[src/rtl/pn_job_arbiter.sv]
// pn_job_arbiter: round-robin arbiter sharing one PN evaluator among NREQ token streams.
// Optional watchdog on the result wait is enabled by defining PNARB_WATCHDOG_EN.
module pn_job_arbiter #(
    parameter int NREQ    = 2,
    parameter int MAX_TOK = 12,
    parameter int TIMEOUT = 64
) (
    input  logic                                   clk,
    input  logic                                   rst_n,
    input  logic [NREQ-1:0]                        req,
    output logic [NREQ-1:0]                        gnt,
    input  logic [NREQ-1:0]                        tok_valid,
    input  logic [NREQ-1:0]                        tok_last,
    input  logic [2*NREQ-1:0]                      tok_mode,
    input  logic [NREQ-1:0]                        tok_operator,
    input  logic [3*NREQ-1:0]                      tok_in,
    output logic                                   pn_in_valid,
    output logic [1:0]                             pn_mode,
    output logic                                   pn_operator,
    output logic [2:0]                             pn_in,
    input  logic                                   pn_out_valid,
    input  logic signed [31:0]                     pn_out,
    output logic                                   rsp_valid,
    output logic [(NREQ>1?$clog2(NREQ):1)-1:0]     rsp_id,
    output logic signed [31:0]                     rsp_data,
    output logic                                   rsp_last,
    output logic                                   rsp_err
);
    localparam int IDW = (NREQ > 1) ? $clog2(NREQ) : 1;

    typedef enum logic [2:0] {IDLE, ARB, LOAD, WAIT, DRAIN, GAP} state_t;

    state_t             state, state_nx;
    logic [IDW-1:0]     ptr, id, win;
    logic               found;
    logic [3:0]         cnt;
    logic               err, gap, bv, to_p, wd_hit;
    logic signed [31:0] rbuf;
    logic               tv, tl;

    assign tv = tok_valid[id];
    assign tl = tok_last[id];

`ifdef PNARB_WATCHDOG_EN
    localparam int WDW = $clog2(TIMEOUT + 1);
    logic [WDW-1:0] wd;

    assign wd_hit = (state == WAIT) && !pn_out_valid && (wd == WDW'(TIMEOUT - 1));

    // Watchdog: held at zero until the job enters WAIT, then counts silent cycles.
    always_ff @(posedge clk or negedge rst_n) begin
        if (!rst_n)
            wd <= '0;
        else if (state != WAIT)
            wd <= '0;
        else if (!pn_out_valid)
            wd <= wd + 1'b1;
    end
`else
    logic unused_timeout;
    assign unused_timeout = (TIMEOUT > 0);
    assign wd_hit = 1'b0;
`endif

    // Round-robin search starting at ptr; first requester found wins.
    always_comb begin
        found = 1'b0;
        win   = '0;
        for (int i = 0; i < NREQ; i++) begin
            if (!found && req[(int'(ptr) + i) % NREQ]) begin
                found = 1'b1;
                win   = IDW'((int'(ptr) + i) % NREQ);
            end
        end
    end

    // State register.
    always_ff @(posedge clk or negedge rst_n) begin
        if (!rst_n)
            state <= IDLE;
        else
            state <= state_nx;
    end

    // Next-state logic for the job sequence.
    always_comb begin
        state_nx = state;
        case (state)
            IDLE:    state_nx = |req ? ARB : IDLE;
            ARB:     state_nx = found ? LOAD : IDLE;
            LOAD:    state_nx = (tv && tl) ? WAIT : LOAD;
            WAIT:    state_nx = pn_out_valid ? DRAIN : (wd_hit ? GAP : WAIT);
            DRAIN:   state_nx = pn_out_valid ? DRAIN : GAP;
            GAP:     state_nx = gap ? IDLE : GAP;
            default: state_nx = IDLE;
        endcase
    end

    // Grant, token forwarding and result buffering.
    always_ff @(posedge clk or negedge rst_n) begin
        if (!rst_n) begin
            gnt         <= '0;
            ptr         <= '0;
            id          <= '0;
            cnt         <= '0;
            err         <= 1'b0;
            gap         <= 1'b0;
            bv          <= 1'b0;
            to_p        <= 1'b0;
            rbuf        <= '0;
            pn_in_valid <= 1'b0;
            pn_mode     <= '0;
            pn_operator <= 1'b0;
            pn_in       <= '0;
        end else begin
            pn_in_valid <= 1'b0;
            to_p        <= wd_hit;
            gap         <= (state == GAP) && !gap;
            case (state)
                ARB: begin
                    cnt <= '0;
                    err <= 1'b0;
                    if (found) begin
                        gnt <= NREQ'(1) << win;
                        id  <= win;
                        ptr <= (win == IDW'(NREQ - 1)) ? '0 : win + 1'b1;
                    end
                end
                LOAD: begin
                    if (tv) begin
                        if (cnt < 4'(MAX_TOK)) begin
                            pn_in_valid <= 1'b1;
                            pn_operator <= tok_operator[id];
                            pn_in       <= tok_in[int'(id)*3 +: 3];
                            cnt         <= cnt + 1'b1;
                            if (cnt == '0)
                                pn_mode <= tok_mode[int'(id)*2 +: 2];
                        end else begin
                            err <= 1'b1;
                        end
                        if (tl)
                            gnt <= '0;
                    end
                end
                WAIT: begin
                    bv   <= pn_out_valid;
                    rbuf <= pn_out_valid ? pn_out : '0;
                end
                DRAIN: begin
                    bv   <= pn_out_valid;
                    rbuf <= pn_out_valid ? pn_out : '0;
                end
                GAP: begin
                    bv <= 1'b0;
                    if (gap)
                        err <= 1'b0;
                end
                default: bv <= 1'b0;
            endcase
        end
    end

    // A buffered result is the last one when the PN burst has just ended.
    assign rsp_valid = bv | to_p;
    assign rsp_data  = bv ? rbuf : '0;
    assign rsp_id    = rsp_valid ? id : '0;
    assign rsp_last  = to_p | (bv & ~pn_out_valid);
    assign rsp_err   = to_p | (bv & ~pn_out_valid & err);

endmodule

[config.mk]
export PLATFORM = ihp-sg13g2
export DESIGN_NAME = pn_job_arbiter
export DESIGN_NICKNAME = d
export VERILOG_FILES = /design/src/rtl/pn_job_arbiter.sv
export SDC_FILE = /design/constraint.sdc
export NUM_CORES = 1
export LEC_CHECK = 0
export ABC_CLOCK_PERIOD_IN_PS = 2200
export BUFFER_PORTS_ARGS = -buffer_cell sg13g2_buf_2
export CELL_PAD_IN_SITES_DETAIL_PLACEMENT = 1
export CELL_PAD_IN_SITES_GLOBAL_PLACEMENT = 1
export CORE_AREA = 17 17 127 130
export DETAILED_ROUTE_END_ITERATION = 10
export DIE_AREA = 0 0 144 147
export PLACE_DENSITY_LB_ADDON = 0.1
export SLEW_MARGIN = 20
export SYNTH_ARGS = -nofsm -noshare
export SYNTH_HDL_FRONTEND = slang
export SYNTH_SLANG_ARGS = --single-unit
[constraint.sdc]
create_clock -name clk -period 2.2 [get_ports clk]
set_input_delay 0.22 -clock clk [delete_from_list [all_inputs] [get_ports clk]]
set_output_delay 0.22 -clock clk [all_outputs]
set_load 0.01 [all_outputs]
==> reports/qor.log <==
[setup_path] slack of the worst reg-to-reg path 0.82 ns
[routing] Metal2 WL 5.76 mm
[sta] post-layout min period 1.42 ns
[routing] detail-routed via count per cell 5.48
[place] worst slack at placement 0.828 ns
[synthesis] post-synth top area share 54.8%
[floorplanning] FP Rows 29
[grt] via count of the first global-routing pass 2,513
[layout] NumNets Final 467
[setup_path] worst-path fanout max 8
[synthesis] register bit count reported by yosys 53
[clocking] latest clock arrival within the worst-skew pair 0.24 ns
[power] switching part of the total 27.0%
[sta] normalized max-slew margin 86.3%
[clocking] total clock sinks 53
[power] ratio of total power to cell area 552 mW/mm^2
[synthesis] gate count after technology mapping 295
[routing] WL per Instance 25.5 um
[floorplanning] area of the core 0.0120 mm^2
[clocking] post-CTS resize count 0
[sta] share of the clock period used by the worst path 64.7%
[sta] unrepaired setup endpoints after global routing false
[floorplanning] TAP cells 0
[synthesis] post-synthesis instance area 0.00474 mm^2
[power] VDD IR-drop max 5390 uV
[routing] post-route DRC violation count 0
[clocking] Clk pin slew, worst setup/hold paths 0.06 ns
[place] final weighted congestion in routability-driven placement 0.523
[setup_path] series of cell instances along the critical path buf_1 -> buf_1 -> buf_1 -> and2_1 -> buf_2
[power] switching power 0.000863 W
[routing] Metal4 wire length 102 um
[synthesis] share of synthesized area occupied by flip-flops and latches 54.8%
[clocking] number of buffers inserted by hold repair at cts 0
[clocking] maximum level of the CTS H-tree 3
[grt] wire length of the first global-routing pass 16.7 mm
[power] proportion of power drawn by the clock network 11.6%
[sta] Hold Slack 0.160 ns
[sta] slew at the pin with the worst max-slew slack 0.344 ns
[synthesis] largest cells by area after synthesis dfrbpq_1, nand2_1, o21ai_1
[routing] aggregate routed wire length 10.6 mm
[clocking] root buf cell buf_4
[power] leakage component of the power 376 nW
[clocking] number of clock buffers inserted by TritonCTS 9
[setup_path] CP most frequent cell buf_1
[min_path] path type of the worst min-delay path primary input to flip-flop
[power] Internal 0.00233 W
[synthesis] cell taking the most area after synthesis dfrbpq_1
[routing] via count 2,274
[layout] Syn-to-layout area delta 22.2%
[layout] diode count 0
[power] total design power 0.00319 W
[floorplanning] Die Y-Extent 147 um
[layout] most used cells in the layout excluding fill and tap cells buf_2, nand2_1, dfrbpq_1, o21ai_1, and2_1
[synthesis] count of synthesis-stage warnings from yosys 1
[power] portion of total power attributed to sequential cells 60.2%
[power] part of the power in combinational logic 28.2%
[sta] final setup skew 0.0107 ns
[place] Detailed Place HPWL 8.69 mm
[clocking] number of buffers on the longest clock path 2
[status] status completed
[setup_path] highest-delay cell along the critical path dfrbpq_1
[setup_path] CP Launch Type flip-flop
[sta] crit path setup slack, layout 0.777 ns
[floorplanning] Die W 144 um
[clocking] # Post-CTS Setup Buffers 0
[grt] initial antenna violation count 0
[flow_run] Maximum Capacitance Violations 0
[sta] total setup violations reported at the end of the flow 0
[floorplanning] floorplan die area 0.0212 mm^2
[synthesis] Mapped Avg Cell Area 16.1 um^2
[synthesis] net count after synthesis 348
[sta] Setup Total Neg Slack 0 ns
[synthesis] library cells used by synthesis 27
[floorplanning] number of primary I/O pins 98
[grt] pin count of the biggest net entering global routing 9
[grt] overall track demand over capacity in global routing 6.90%
[place] number of buffer cells added on primary ports 97
[setup_path] critical path data required time 1.98 ns
[grt] overflow left after global routing 0
[sta] count of final hold-check violations 0
[sta] max-fanout violation count 0
[sta] FMAX 703 MHz
[routing] 1st-iter DRT viols 114
[routing] final antenna-violating net count 0
[setup_path] signal arrival time at the worst endpoint 1.20 ns
[layout] proportion of layout cells with a drive suffix above 1 26.7%
[clocking] clock tree from TritonCTS done
[routing] DR WL Metal3 4.71 mm
[routing] total iterations of the first detailed-routing run 4
[layout] commonest non-fill, non-tap cell in the layout buf_2
[setup_path] max incr delay on CP 0.23 ns
[setup_path] WS Path Type flip-flop to primary output
[floorplanning] initial core utilization 39.5%
[sta] max-slew violation count 0
[setup_path] endpoint type of the worst setup path primary output
per-stage QoR:
step	cells	area [um^2]	utilization, %
3_3_place_gp	403	5640	47.0
2_1_floorplan	295	4740	-
4_1_cts	415	5790	48.3
5_1_grt	415	5790	48.3
6_report	415	5790	48.3
3_5_place_dp	403	5640	47.0
flip-flops by register name, summed over array words and instances (netlist names):
register / cells
pn_operator: 1
state: 3
err: 1
pn_in: 3
ptr: 1
gnt: 2
id: 1
pn_mode: 2
bv: 1
pn_in_valid: 1
rbuf: 32
cnt: 4
gap: 1
synth_stat cells:
cell	n
nand2_1	74
dfrbpq_1	53
o21ai_1	40
and2_1	34
buf_1	12
inv_1	10
a21oi_1	9
nand3_1	7
nand2b_1	6
nand4_1	6
nor2_1	6
nor2b_1	6
buf_4	5
mux2_1	5
a22oi_1	4
buf_2	3
or2_1	3
a21o_1	2
nor2b_2	2
a221oi_1	1
and3_2	1
buf_8	1
mux2_2	1
nor3_1	1
nor4_1	1
or3_1	1
xor2_1	1
cells by family after synthesis:
group / count (synthesis) / synth area share [%]
AO/OA/AOI/OAI: 56 / 11.1
XOR/XNOR: 1 / 0.306
buffers and inverters: 31 / 5.59
flip-flops: 53 / 54.8
multiplexers: 6 / 2.34
AND/OR/NAND/NOR: 148 / 25.8
layout make-up:
cell class	count	area, um^2
clock buffer	9	131
timing repair buffer	129	1110
fill	863	6210
multi-input combinational	211	1880
sequential	53	2600
clock inverter	3	16.3
inverter	10	54.4
per-layer routing:
| layer | part of all wire (%) | track usage, % | vias up |
|---|---|---|---|
| Metal1 | - | - | 1247 |
| Metal2 | 54 | 17.9 | 1006 |
| Metal3 | 45 | 10.7 | 21 |
| Metal4 | 0.97 | 0 | 0 |
| Metal5 | 0 | 0 | - |
power groups by stage:
stage	sequential (W)	combinational [W]	clock [W]
6_report	0.00192	0.000902	0.000369
2_1_floorplan	0.00191	0.000630	0
5_1_grt	0.00195	0.00103	0.000412
3_5_place_dp	0.00195	0.000919	0
3_3_place_gp	0.00194	0.000883	0
4_1_cts	0.00193	0.000923	0.000379
critical path: cells and delay by family (launching register included):
kind / cells / cell delay (ns)
and+or+nand+nor: 1 / 0.12
DFF: 1 / 0.23
buffers and inverters: 4 / 0.63
worst paths after layout:
kind	from	depth (start not counted)	end
worst min register to register	rbuf[22]	2	rbuf[22]
min in group asynchronous	rst_n	1	pn_operator
worst max register to register	state[0]	8	rbuf[17]
worst max-delay path	bv	5	rsp_data[18]
worst min-delay path	pn_out[11]	3	rbuf[11]
max in group asynchronous	rst_n	4	rbuf[3]
No activity file was read; power rests on OpenSTA's default activity.
